### src/rtl/tracker_pkg.sv
// Shared definitions for the tracker positioner and the command FSMs that drive it.
// Latency: n/a (types and constants only).
// Backpressure: n/a.
package tracker_pkg;

    localparam int ANGLE_W = 5;

    localparam int DEF_STEP_DIV       = 4;
    localparam int DEF_STEPS_PER_UNIT = 8;
    localparam int DEF_REFL_SETTLE    = 16;

    // Positioner FSM encoding; the command FSMs decode these values, so keep them fixed.
    typedef enum logic [2:0] {
        ST_IDLE    = 3'd0,
        ST_SETUP   = 3'd1,
        ST_STEP_HI = 3'd2,
        ST_STEP_LO = 3'd3,
        ST_REFL    = 3'd4,
        ST_SETTLE  = 3'd5,
        ST_DONE    = 3'd6
    } state_t;

endpackage

### src/rtl/step_timer.sv
// Loadable down-counter that times one step half-period of STEP_DIV cycles.
// Latency: tick is high in the STEP_DIV-th cycle after the load edge.
// Backpressure: none; load restarts the count unconditionally.
module step_timer #(
    parameter int STEP_DIV = 4
) (
    input  logic clk,
    input  logic res,
    input  logic i_load,
    output logic o_tick
);

    localparam int W = (STEP_DIV > 1) ? $clog2(STEP_DIV) : 1;

    logic [W-1:0] r_cnt;

    // Count down from STEP_DIV-1 after a load, then park at zero.
    always_ff @(posedge clk) begin
        if (!res) begin
            r_cnt <= '0;
        end else if (i_load) begin
            r_cnt <= W'(STEP_DIV - 1);
        end else if (r_cnt != '0) begin
            r_cnt <= r_cnt - W'(1);
        end
    end

    assign o_tick = (r_cnt == '0);

endmodule

### src/rtl/tracker_positioner.sv
// Executes one pointing command: steps the motor to the target angle, then sets the reflector.
// Latency: 3 cycles for a zero move; otherwise + dist*STEPS_PER_UNIT*2*STEP_DIV (+REFL_SETTLE on reflector change).
// Backpressure: cmd_rdy only in IDLE; cmd_valid elsewhere is dropped. Macro TRACKER_SOFT_LIMIT_EN enables end-stop clamping.
module tracker_positioner
    import tracker_pkg::*;
#(
    parameter int STEP_DIV       = DEF_STEP_DIV,
    parameter int STEPS_PER_UNIT = DEF_STEPS_PER_UNIT,
    parameter int REFL_SETTLE    = DEF_REFL_SETTLE
`ifdef TRACKER_SOFT_LIMIT_EN
    ,
    parameter logic [ANGLE_W-1:0] ANGLE_MAX = 5'd30
`endif
) (
    input  logic               clk,
    input  logic               res,
    input  logic [ANGLE_W-1:0] angle,
    input  logic               refl,
    input  logic               cmd_valid,
    output logic               cmd_rdy,
    output logic               step,
    output logic               dir,
    output logic               refl_out,
    output logic [ANGLE_W-1:0] pos,
    output logic               busy,
    output logic               done,
    output logic               limit
);

    localparam int CNT_W     = ANGLE_W + $clog2(STEPS_PER_UNIT) + 1;
    localparam int SUB_W     = (STEPS_PER_UNIT > 1) ? $clog2(STEPS_PER_UNIT) : 1;
    localparam int SET_W     = (REFL_SETTLE > 1) ? $clog2(REFL_SETTLE) : 1;
    localparam int SETTLE_LD = (REFL_SETTLE > 0) ? REFL_SETTLE - 1 : 0;

    state_t             r_state;
    state_t             w_state_nxt;
    logic [ANGLE_W-1:0] r_tgt;
    logic               r_tgt_refl;
    logic [ANGLE_W-1:0] r_pos;
    logic               r_dir;
    logic               r_step;
    logic               r_refl_out;
    logic [CNT_W-1:0]   r_steps;
    logic [SUB_W-1:0]   r_sub;
    logic [SET_W-1:0]   r_settle;
    logic               w_tmr_load;
    logic               w_tick;
    logic [ANGLE_W:0]   w_dist;
    logic [ANGLE_W:0]   w_abs;
    logic [CNT_W-1:0]   w_load;
    logic               w_refl_chg;

    // Signed 6-bit distance to target; the magnitude scaled by steps per unit seeds the step counter.
    assign w_dist     = {1'b0, r_tgt} - {1'b0, r_pos};
    assign w_abs      = w_dist[ANGLE_W] ? ((ANGLE_W+1)'(0) - w_dist) : w_dist;
    assign w_load     = CNT_W'(w_abs) * CNT_W'(STEPS_PER_UNIT);
    assign w_refl_chg = (r_tgt_refl != r_refl_out);

    step_timer #(
        .STEP_DIV(STEP_DIV)
    ) u_step_timer (
        .clk   (clk),
        .res   (res),
        .i_load(w_tmr_load),
        .o_tick(w_tick)
    );

    // State register.
    always_ff @(posedge clk) begin
        if (!res) begin
            r_state <= ST_IDLE;
        end else begin
            r_state <= w_state_nxt;
        end
    end

    // Next-state decode; the half-period timer is reloaded on every step phase change.
    always_comb begin
        w_state_nxt = r_state;
        w_tmr_load  = 1'b0;
        case (r_state)
            ST_IDLE: begin
                if (cmd_valid) w_state_nxt = ST_SETUP;
            end
            ST_SETUP: begin
                w_tmr_load  = 1'b1;
                w_state_nxt = (w_abs == '0) ? ST_REFL : ST_STEP_HI;
            end
            ST_STEP_HI: begin
                if (w_tick) begin
                    w_tmr_load  = 1'b1;
                    w_state_nxt = ST_STEP_LO;
                end
            end
            ST_STEP_LO: begin
                if (w_tick) begin
                    w_tmr_load  = 1'b1;
                    w_state_nxt = (r_steps == CNT_W'(1)) ? ST_REFL : ST_STEP_HI;
                end
            end
            ST_REFL: begin
                w_state_nxt = (w_refl_chg && (REFL_SETTLE > 0)) ? ST_SETTLE : ST_DONE;
            end
            ST_SETTLE: begin
                if (r_settle == '0) w_state_nxt = ST_DONE;
            end
            ST_DONE: begin
                w_state_nxt = ST_IDLE;
            end
            default: begin
                w_state_nxt = ST_IDLE;
            end
        endcase
    end

    // Datapath: command latch, step/position tracking, reflector drive and settle count.
    // Step is a registered image of STEP_HI, so dir (set in SETUP) leads the first rise by a cycle
    // and the falling edge of each step lands in the first STEP_LO cycle, where pos advances.
    always_ff @(posedge clk) begin
        if (!res) begin
            r_tgt      <= '0;
            r_tgt_refl <= 1'b0;
            r_pos      <= '0;
            r_dir      <= 1'b0;
            r_step     <= 1'b0;
            r_refl_out <= 1'b0;
            r_steps    <= '0;
            r_sub      <= '0;
            r_settle   <= '0;
        end else begin
            r_step <= (r_state == ST_STEP_HI);
            case (r_state)
                ST_IDLE: begin
                    if (cmd_valid) begin
                        r_tgt_refl <= refl;
`ifdef TRACKER_SOFT_LIMIT_EN
                        r_tgt      <= (angle > ANGLE_MAX) ? ANGLE_MAX : angle;
`else
                        r_tgt      <= angle;
`endif
                    end
                end
                ST_SETUP: begin
                    r_dir   <= (r_tgt > r_pos);
                    r_steps <= w_load;
                    r_sub   <= '0;
                end
                ST_STEP_LO: begin
                    if (r_step) begin
                        if (r_sub == SUB_W'(STEPS_PER_UNIT - 1)) begin
                            r_sub <= '0;
                            r_pos <= r_dir ? (r_pos + ANGLE_W'(1)) : (r_pos - ANGLE_W'(1));
                        end else begin
                            r_sub <= r_sub + SUB_W'(1);
                        end
                    end
                    if (w_tick) r_steps <= r_steps - CNT_W'(1);
                end
                ST_REFL: begin
                    if (w_refl_chg) r_refl_out <= r_tgt_refl;
                    r_settle <= SET_W'(SETTLE_LD);
                end
                ST_SETTLE: begin
                    if (r_settle != '0) r_settle <= r_settle - SET_W'(1);
                end
                default: begin
                end
            endcase
        end
    end

`ifdef TRACKER_SOFT_LIMIT_EN
    logic r_limit;

    // Clamp flag: captured at acceptance, so the next accepted command clears it.
    always_ff @(posedge clk) begin
        if (!res) begin
            r_limit <= 1'b0;
        end else if ((r_state == ST_IDLE) && cmd_valid) begin
            r_limit <= (angle > ANGLE_MAX);
        end
    end

    assign limit = r_limit;
`else
    assign limit = 1'b0;
`endif

    assign cmd_rdy  = (r_state == ST_IDLE);
    assign busy     = (r_state != ST_IDLE);
    assign done     = (r_state == ST_DONE);
    assign step     = r_step;
    assign dir      = r_dir;
    assign refl_out = r_refl_out;
    assign pos      = r_pos;

endmodule

### config.mk
export PLATFORM = ihp-sg13g2
export DESIGN_NAME = tracker_positioner
export DESIGN_NICKNAME = d
export VERILOG_FILES = /design/src/rtl/tracker_pkg.sv /design/src/rtl/step_timer.sv /design/src/rtl/tracker_positioner.sv
export SDC_FILE = /design/constraint.sdc
export NUM_CORES = 1
export LEC_CHECK = 0
export ABC_CLOCK_PERIOD_IN_PS = 3500
export BUFFER_PORTS_ARGS = -buffer_cell sg13g2_buf_4
export CAP_MARGIN = 5
export CORE_MARGIN = 22
export CORE_UTILIZATION = 60
export CTS_BUF_LIST = sg13g2_buf_2 sg13g2_buf_4 sg13g2_buf_8
export DETAILED_ROUTE_END_ITERATION = 10
export PLACE_DENSITY = 0.87
export SYNTH_ARGS = -nofsm -noshare
export SYNTH_HDL_FRONTEND = slang
export SYNTH_SLANG_ARGS = --single-unit
### constraint.sdc
create_clock -name clk -period 3.5 [get_ports clk]
set_clock_uncertainty 0.1 [all_clocks]
set_input_delay 0.7 -clock clk [delete_from_list [all_inputs] [get_ports clk]]
set_output_delay 0.7 -clock clk [all_outputs]
set_load 0.02 [all_outputs]
-- Word level (Yosys, flattened, before mapping)
Index checks and enable logic that the tools add are counted.
- bits in registers: 35
- input bits: 9
- logic and storage cells: 74
- add/sub/neg operators: 8
- magnitude comparators: 1
- equal/unequal tests: 15
- muxes and demuxes: 21
- reductions and logical operators: 18
- operators by type and width (kind ; number):
    $mux W3 ; 8
    $pmux W3 S6 ; 1
    $pmux W9 S2 ; 1
    $eq A3 B3 Y1 const B ; 4
    $reduce_and A2 Y1 ; 5
    $eq A9 B1 Y1 const B ; 1
    $mux W9 ; 1
    $sub A9 B1 Y9 const B ; 1
    $ne A2 B2 Y1 const B ; 4
    $pmux W4 S2 ; 1
    $reduce_bool A2 Y1 ; 4
    $eq A3 B2 Y1 const B ; 2
    $logic_not A6 Y1 ; 1
    $mux W2 ; 3
    $mux W6 ; 1
    $pmux W3 S2 ; 1
    $sub A1 B6 Y6 const A ; 1
    $sub A5 B5 Y6 ; 1
    $add A5 B1 Y5 const B ; 1
    $gt A5 B5 Y1 ; 1
    $mux W5 ; 1
    $sub A5 B1 Y5 const B ; 1
    $logic_not A4 Y1 ; 1
    $mux W4 ; 1
    other kinds (15) ; 16

-- Logic depth before layout (Yosys ltp)
Gate-level depths: netlist (run 1).
- word-level depth: 6
- gate-level depth with buffers: 8

-- Cells and area by module
A second synthesis (run 1) with hierarchy kept.
- cells, all modules: 296
- area, all modules: 4229.1 µm²
- by module, submodules not included (module ; instances ; cells each ; area an instance (µm²)):
    tracker_positioner ; 1 ; 286 ; 4065.8
    step_timer ; 1 ; 10 ; 163.3

-- Worst setup path after synthesis (run 1)
OpenSTA, ideal clock, no wires.
- path kind: reg2out
- start: reg r_state[1]
- end: out busy
- arrival: 1.086 ns
- data required time: 2.700 ns
- setup slack: 1.614 ns
- stages on the path, launching flop included: 5
- path buffers: 2
- path through: dfrbpq_1 -> buf_1 -> buf_1 -> nor3_1 -> inv_1
- word-level cells in the longest chain between the ends: 1
- RTL lines (what ; line ; RTL):
    from (decl) ; tracker_positioner.sv:35 ; state_t r_state;
    from (signal assigned) ; tracker_positioner.sv:73 ; r_state <= w_state_nxt;
    $reduce_bool A3 Y1 ; tracker_positioner.sv:190 ; assign busy = (r_state != ST_IDLE);
    to (decl) ; tracker_positioner.sv:25 ; output logic busy,
Every way passes these cells.

-- Final worst setup path (run 1)
- start: reg r_pos[0], in the netlist pos[0]
- end: reg r_steps[5]
- word-level cells in the longest chain between the ends: 4
- RTL lines (what ; line ; RTL):
    from (decl) ; tracker_positioner.sv:39 ; logic [ANGLE_W-1:0] r_pos;
    from (signal assigned) ; tracker_positioner.sv:152 ; r_pos <= r_dir ? (r_pos + ANGLE_W'(1)) : (r_pos - ANGLE_W'(1));
    $sub A5 B5 Y6 * ; tracker_positioner.sv:54 ; assign w_dist = {1'b0, r_tgt} - {1'b0, r_pos};
    $sub A1 B6 Y6 ; tracker_positioner.sv:55 ; assign w_abs = w_dist[ANGLE_W] ? ((ANGLE_W+1)'(0) - w_dist) : w_dist;
    $mux W6 * ; tracker_positioner.sv:55 ;
    $pmux W9 S2 * ; tracker_positioner.sv:132 ; case (r_state)
    to (signal assigned) ; tracker_positioner.sv:145 ; r_steps <= w_load;
    to (signal assigned) ; tracker_positioner.sv:157 ; if (w_tick) r_steps <= r_steps - CNT_W'(1);
    to (decl) ; tracker_positioner.sv:43 ; logic [CNT_W-1:0] r_steps;
Every way passes the cells marked *; elsewhere a longest branch is shown, timed or not.
A chain may end at the register's enable or synchronous reset.

==> reports/results.tsv, run 1 <==
metric	value	unit
worst_pin_slew	411	ps
ios	21	
port_buffers	19	
coreArea	0.00695	sq mm
max-cap-violations	0	
worstPathRequired	3490	ps
path_cells	buf_1, nor2b_2, a21o_2, nand2_1, a221oi_1, nand3_1, xnor2_1, a221oi_1	
cp.arrival	1890	ps
overflow	0	
drive_above_1_share	9.21	%
rows	22	
postCtsHoldBufs	0	
htree_levels	3	
grt_use_total	7.11	%
p_per_area	293	mW/mm^2
die_area	0.0163	sq mm
rsz0062_at_grt	no	
area_growth	15.0	%
synth_cell_types	33	
grt_pass1_wl	13.1	mm
first_pass_iters	4	
finalSetupViolCount	0	
cts.sinks	35	
final_cell_area	0.00485	sq mm
cpMostUsedCell	a221oi_1	
cp_slowest_cell	a221oi_1	
layout.nets	375	
initial_core_util	60.8	%
place_area	0.00470	sq mm
setup_tns	0	ps
n_antenna_cell	0	
grt_antenna_before_repair	0	
grt_pass1_vias	2254	
drv_fanout	0	
cts_resized	0	
final_hold_viol_count	0	
path_delay_family	compound AO/OA/AOI/OAI gates	
syn_inst	301	
path_class	reg -> reg	
worst-path-buf-inv	1	
drc_errors	0	
finalCriticalPeriod	1910	ps
status	complete, no violations	
taps	0	
crit_path_end_kind	flop	
drt_iter0_drc	147	
startpoint_type	flop	
insertion_delay	230	ps
p_leak	151	nW
period_share	54.4	%
wire_per_inst	20.9	um
ys_ff_latch	35	
cp_slowest_stage_delay	360	ps
die_w	128	um
yosysWarnings	1	
postRouteAntennaNets	0	
num_vias	2251	
max_freq	525	MHz
via_per_inst	6.10	
avgSynthCellArea	14.0	sq um
grt_max_degree	9	
min-delay-path-class	reg -> reg	
postCtsSetupBuffers	0	
final_util	69.9	%
place.gp.congestion	0.491	
drv_slew	0	
r2r_slack	1590	ps
die_y	128	um
ir_drop	3040	uV
routed_wirelength	7.71	mm
path_clk_slew	40	ps
worst-path-max-fanout	8	
dp_hpwl	5.86	mm
clockBufferDepth	2	
cts-root-buf	buf_4	
cts_tree	built	
cts_buffers	9	
slew-limit-headroom	83.6	%
syn_area	0.00422	sq mm
ys_seq_area_share	40.6	%
final timing paths:
| path | endpoint | from | cells past startpoint |
|---|---|---|---|
| worst min-delay path | r_sub[0] | r_sub[0] | 2 |
| worst min register to register | r_sub[0] | r_sub[0] | 2 |
| worst max register to register | r_steps[5] | pos[0] | 8 |
| worst max-delay path | r_steps[5] | pos[0] | 8 |
metrics by stage:
stage               setup WS, ps  total power, W  cells  hold WS, ps
CTS                         1620         0.00142    369          211
global placement            1730         0.00121    355          198
finish                      1590         0.00142    369          210
global route                1470         0.00151    369          225
detailed placement          1650         0.00122    355          198
floorplan                   1610         0.00109    335          182
where the power goes:
part	total (W)	internal, W	switching (W)
Sequential	0.000722	0.000663	0.0000586
Combinational	0.000502	0.000199	0.000303
Clock	0.000199	0.0000985	0.000101
Total	0.00142	0.000960	0.000462
kinds of logic after synthesis:
| kind of cell | after synthesis | synth area share [%] |
|---|---|---|
| xor gates and xnor gates | 17 | 5.85 |
| buffers and inverters | 33 | 6.06 |
| and+or+nand+nor | 138 | 28.1 |
| AOI/OAI and AO/OA | 75 | 18.6 |
| DFF | 35 | 40.6 |
| other | 2 | 0.344 |
| muxes | 1 | 0.430 |
sequential cells by signal (all words and copies together) (netlist names):
register            flops
r_steps                 9
pos                     5
r_tgt                   5
r_settle                4
r_state                 3
r_sub                   3
u_step_timer.r_cnt      2
dir                     1
r_tgt_refl              1
refl_out                1
step                    1
cells in the mapped netlist (all sizes together):
cell type	instances	share of area [%]
nand3	14	3.0
tielo	1	0.17
a21oi	26	5.8
a22oi	8	2.1
nor2	34	5.8
and4	2	0.69
xor2	5	1.7
nand2	37	6.4
dfrbpq	35	41
inv	21	2.7
nor2b	8	1.9
nand2b	10	2.3
a221oi	11	3.8
nand4	3	0.77
nor4	6	1.5
xnor2	12	4.1
or2	2	0.43
nand3b	1	0.30
o21ai	25	5.4
nor3	14	3.0
tiehi	1	0.17
buf	12	3.4
mux2	1	0.43
a21o	5	1.5
and3	3	0.90
or3	2	0.60
and2	2	0.43
placed cells by master (no fill, tap or decap), types with 9 or more instances in the layout:
cell type and n:
nor3_1 14, dfrbpq_1 35, buf_4 28, xnor2_1 12, nand2b_1 9, inv_1 26, o21ai_1 25, tiehi 35
nor2_1 34, buf_1 13, a21oi_1 24, a221oi_1 11, nand3_1 14, nand2_1 37
metal layers:
layer / up-vias / wire, um / track usage (%)
Metal5: - / 0 / 0
Metal4: 0 / 348 / 0.354
Metal3: 87 / 3240 / 10.6
Metal2: 997 / 4110 / 18.6
Metal1: 1167 / - / -
worst min-delay path: cells and delay by family, from the launching register on:
family          cells  cell delay, ps
flops               1             190
compound gates      1              50
simple gates        1              40
area by class of cell:
type                       instances  area (sq um)
clock buffer                       9           131
clock inverter                     5          27.2
fill                             356          2090
inverter                          21           114
multi-input combinational        231          2240
sequential                        35          1710
tie                               36           261
timing repair buffer              32           370
Power figures use the tool's default switching activity.
==> run 2, diff against run 1 <==
--- a/config.mk
+++ b/config.mk
@@ -5,7 +5,7 @@
 export SDC_FILE = /design/constraint.sdc
 export NUM_CORES = 1
 export LEC_CHECK = 0
-export ABC_CLOCK_PERIOD_IN_PS = 3500
+export ABC_CLOCK_PERIOD_IN_PS = 1960
 export BUFFER_PORTS_ARGS = -buffer_cell sg13g2_buf_4
 export CAP_MARGIN = 5
 export CORE_MARGIN = 22
==> constraint.sdc (replaced) <==
create_clock -name clk -period 1.96 [get_ports clk]
set_clock_uncertainty 0.1 [all_clocks]
set_input_delay 0.392 -clock clk [delete_from_list [all_inputs] [get_ports clk]]
set_output_delay 0.392 -clock clk [all_outputs]
set_load 0.02 [all_outputs]
==> reports/results.tsv, run 2 (synthesis results as in run 1) <==
metric	value	unit
status	complete, no violations	
largest_reg_flops	9	
drc_errors	0	
grt_antenna_before_repair	0	
finalCriticalPeriod	1710	ps
num_vias	2258	
ir_drop	4690	uV
wl_metal2	4.24	mm
place.gp.congestion	0.496	
die_w	128	um
path_delay_family	compound AO/OA/AOI/OAI gates	
max_freq	583	MHz
wire_per_inst	20.9	um
cts_resized	0	
htree_levels	3	
crit_path_end_kind	flop	
n_antenna_cell	0	
max-cap-violations	0	
reg2reg_from	pos[0]	
rows	22	
worst_pin_slew	356	ps
cts_tree	built	
final_common_cell	nand2_1	
via_per_inst	6.09	
seq_area	0.00171	sq mm
insertion_delay	220	ps
overflow	0	
dp_hpwl	5.97	mm
grt_pass1_wl	13.0	mm
final_hold_viol_count	0	
clockBufferDepth	2	
area_growth	15.3	%
nFillCells	359	
rsz0062_at_grt	no	
die_area	0.0163	sq mm
p_leak	150	nW
wl_metal4	334	um
cp_slowest_cell	o21ai_1	
layout.nets	377	
period_share	87.5	%
largest-register	r_steps	
setup_tns	0	ps
worst-path-max-fanout	7	
taps	0	
postCtsSetupBuffers	0	
initial_core_util	60.8	%
finalSetupViolCount	0	
place_inst	357	
top_layer_used	Metal4	
grt_max_degree	9	
drv_fanout	0	
cts.sinks	35	
postCtsHoldBufs	0	
path_cells	nor2b_2, a21o_2, a21oi_2, o21ai_1, and4_1, nor4_1, a221oi_1	
p_total	0.00254	W
first_pass_iters	4	
metal3_length	3.18	mm
postRouteAntennaNets	0	
cp_slowest_stage_delay	300	ps
layout.cells.most_common_list	nand2_1, dfrbpq_1, tiehi, nor2_1, buf_4	
fin_cells	371	
min-delay-path-class	reg -> reg	
drive_above_1_share	9.16	%
cp.arrival	1700	ps
hold_path.startpoint	r_sub[0]	
p_per_area	523	mW/mm^2
worstPathRequired	1940	ps
port_buffers	19	
drt_iter0_drc	120	
path_clk_slew	40	ps
cp-startpoint	pos[0]	
startpoint_type	flop	
cts-root-buf	buf_4	
path_class	reg -> reg	
r2r_slack	250	ps
drv_slew	0	
worst-path-buf-inv	0	
grt_pass1_vias	2176	
ios	21	
hold_slack	215	ps
coreArea	0.00695	sq mm
die_y	128	um
slew-limit-headroom	85.8	%
multi_input_area	0.00224	sq mm
cts_buffers	9	
routed_wirelength	7.76	mm
grt_use_total	7.13	%
==> run 2: path summary, 6_finish.rpt <==
check	endpoint	depth (start not counted)
worst max-delay path	r_steps[4]	7
worst min-delay path	r_sub[0]	2
worst max register to register	r_steps[4]	7
worst min register to register	r_sub[0]	2
==> run 2: worst register-to-register path: cells and delay by family (launching register included) <==
kind            cells  stage delay, ps
simple gates        3             490
compound gates      4             740
flops               1             240
==> run 2: area by class of cell <==
class	instances	area share, %
clock buffer	9	2.68
clock inverter	5	0.559
inverter	21	2.35
multi-input combinational	231	45.9
sequential	35	35.2
tie	36	5.37
timing repair buffer	34	7.90
==> run 2: layer usage <==
metal   vias to the layer above  GRT usage, %
Metal5                        -             0
Metal4                        0             0
Metal3                       85          9.81
Metal2                     1000          20.0
Metal1                     1173             -
==> run 2: report_power, final <==
group | switching [W] | internal (W)
Clock | 0.000169 | 0.000176
Combinational | 0.000554 | 0.000359
Sequential | 0.000102 | 0.00118
==> run 2: per-stage QoR <==
step	utilization [%]	cell area [sq um]	setup WS, ps
CTS	70.1	4870	290
detailed placement	67.8	4710	306
floorplan	-	4470	322
global route	70.1	4870	120
global placement	67.8	4710	373
finish	70.1	4870	246
==> run 3, diff against run 2 <==
--- a/config.mk
+++ b/config.mk
@@ -8,10 +8,10 @@
 export ABC_CLOCK_PERIOD_IN_PS = 1960
 export BUFFER_PORTS_ARGS = -buffer_cell sg13g2_buf_4
 export CAP_MARGIN = 5
-export CORE_MARGIN = 22
 export CORE_UTILIZATION = 60
 export CTS_BUF_LIST = sg13g2_buf_2 sg13g2_buf_4 sg13g2_buf_8
 export DETAILED_ROUTE_END_ITERATION = 10
+export GPL_ROUTABILITY_DRIVEN = 0
 export PLACE_DENSITY = 0.87
 export SYNTH_ARGS = -nofsm -noshare
 export SYNTH_HDL_FRONTEND = slang
==> reports/results.tsv, run 3 (synthesis results as in run 1) <==
metric	value	unit
status	complete, no violations	
postCtsSetupBuffers	0	
max_freq	589	MHz
area_growth	15.5	%
reg2reg_from	r_tgt[0]	
wire_per_inst	19.9	um
slew-limit-headroom	82.2	%
num_vias	2165	
wl_metal4	319	um
n_antenna_cell	0	
postRouteAntennaNets	0	
drc_errors	0	
drv_slew	0	
setup_tns	0	ps
use_metal2	20.3	%
cts_buffers	9	
p_comb_share	36.2	%
via_per_inst	5.82	
clockBufferDepth	2	
clockPowerShare	13.4	%
finalCriticalPeriod	1700	ps
cts.sinks	35	
path_cells	nand2b_2, a22oi_1, nand2_1, a221oi_1, nand3_1, xnor2_1, a221oi_1	
die_y	119	um
internal_power	0.00172	W
crit_path_end_kind	flop	
worst-path-max-fanout	6	
cts_resized	0	
rsz0062_at_grt	no	
port_buffers	19	
metal4_usage	0.134	%
coreArea	0.00663	sq mm
p_per_area	518	mW/mm^2
finalSetupViolCount	0	
metal3_length	3.13	mm
taps	0	
p_seq_share	50.4	%
grt_use_total	7.91	%
layout.nets	378	
initial_core_util	63.7	%
wl_metal2	3.90	mm
place_area	0.00472	sq mm
drv_fanout	0	
cpMostUsedCell	a221oi_1	
grt_pass1_wl	12.7	mm
period_share	86.6	%
worst_pin_slew	445	ps
routed_wirelength	7.39	mm
cp-startpoint	r_tgt[0]	
max-cap-violations	0	
rows	21	
grt_max_degree	9	
grt_pass1_vias	2192	
final_hold_viol_count	0	
htree_levels	3	
drt_iter0_drc	127	
ir_drop	4360	uV
hold_path.startpoint	r_sub[0]	
ios	21	
grt_antenna_before_repair	0	
drive_above_1_share	9.14	%
path_clk_slew	40	ps
cts_tree	built	
insertion_delay	220	ps
largest_reg_flops	9	
postCtsHoldBufs	0	
min-delay-path-class	reg -> reg	
dp_hpwl	5.72	mm
cp_slowest_cell	a221oi_1	
die_w	119	um
cts-root-buf	buf_4	
layout.cells.most_common_list	nand2_1, dfrbpq_1, tiehi, nor2_1, buf_4	
final_util	73.5	%
p_sw	0.000805	W
use_metal3	12.2	%
worstPathRequired	1940	ps
cp_slowest_stage_delay	320	ps
startpoint_type	flop	
die_area	0.0141	sq mm
largest-register	r_steps	
hold_slack	212	ps
path_class	reg -> reg	
cp.arrival	1680	ps
first_pass_iters	4	
final_common_cell	nand2_1	
swShare	31.9	%
final_cell_area	0.00488	sq mm
overflow	0	
p_leak	132	nW
top_usage_layer	Metal2	
run 3: cell types whose count changed in the layout (fill, tap and decap cells not counted), sizes merged:
cell / change
buf: +1
run 3: final timing paths:
path	end	cells past startpoint	slack [ps]
max	r_steps[5]	7	260
min	r_sub[0]	2	210
max reg2reg	r_steps[5]	7	260
min reg2reg	r_sub[0]	2	210
run 3: metrics by stage:
stage / std cells / setup WS, ps / power [W]
3_5_place_dp: 358 / 303 / 0.00219
2_1_floorplan: 335 / 322 / 0.00194
3_3_place_gp: 358 / 377 / 0.00216
5_1_grt: 372 / 108 / 0.00270
6_report: 372 / 262 / 0.00253
4_1_cts: 372 / 286 / 0.00253
run 3: critical path, delay by kind of cell (launching register included):
family,cells,cell delay (ps)
xor+xnor,1,130
compound gates,3,650
flops,1,210
simple gates,3,470
run 3: cell type report:
| cell class | instances | area, sq um |
|---|---|---|
| Sequential cell | 35 | 1710 |
| Clock inverter | 5 | 27.2 |
| Inverter | 21 | 114 |
| Clock buffer | 9 | 131 |
| Fill cell | 322 | 1750 |
| Multi-Input combinational cell | 231 | 2240 |
| Timing Repair Buffer | 35 | 392 |
| Tie cell | 36 | 261 |
run 3: layer usage:
| metal | vias to the layer above | part of all wire, % |
|---|---|---|
| Metal2 | 929 | 53 |
| Metal4 | 3 | 4.3 |
| Metal1 | 1176 | - |
| Metal3 | 57 | 42 |
| Metal5 | - | 0.47 |
run 3: power by group through the flow:
stage / Sequential (W) / Combinational (W) / Clock, W
finish: 0.00127 / 0.000913 / 0.000339
global route: 0.00129 / 0.00102 / 0.000388
CTS: 0.00127 / 0.000907 / 0.000352
detailed placement: 0.00128 / 0.000901 / 0
global placement: 0.00128 / 0.000886 / 0
floorplan: 0.00126 / 0.000678 / 0
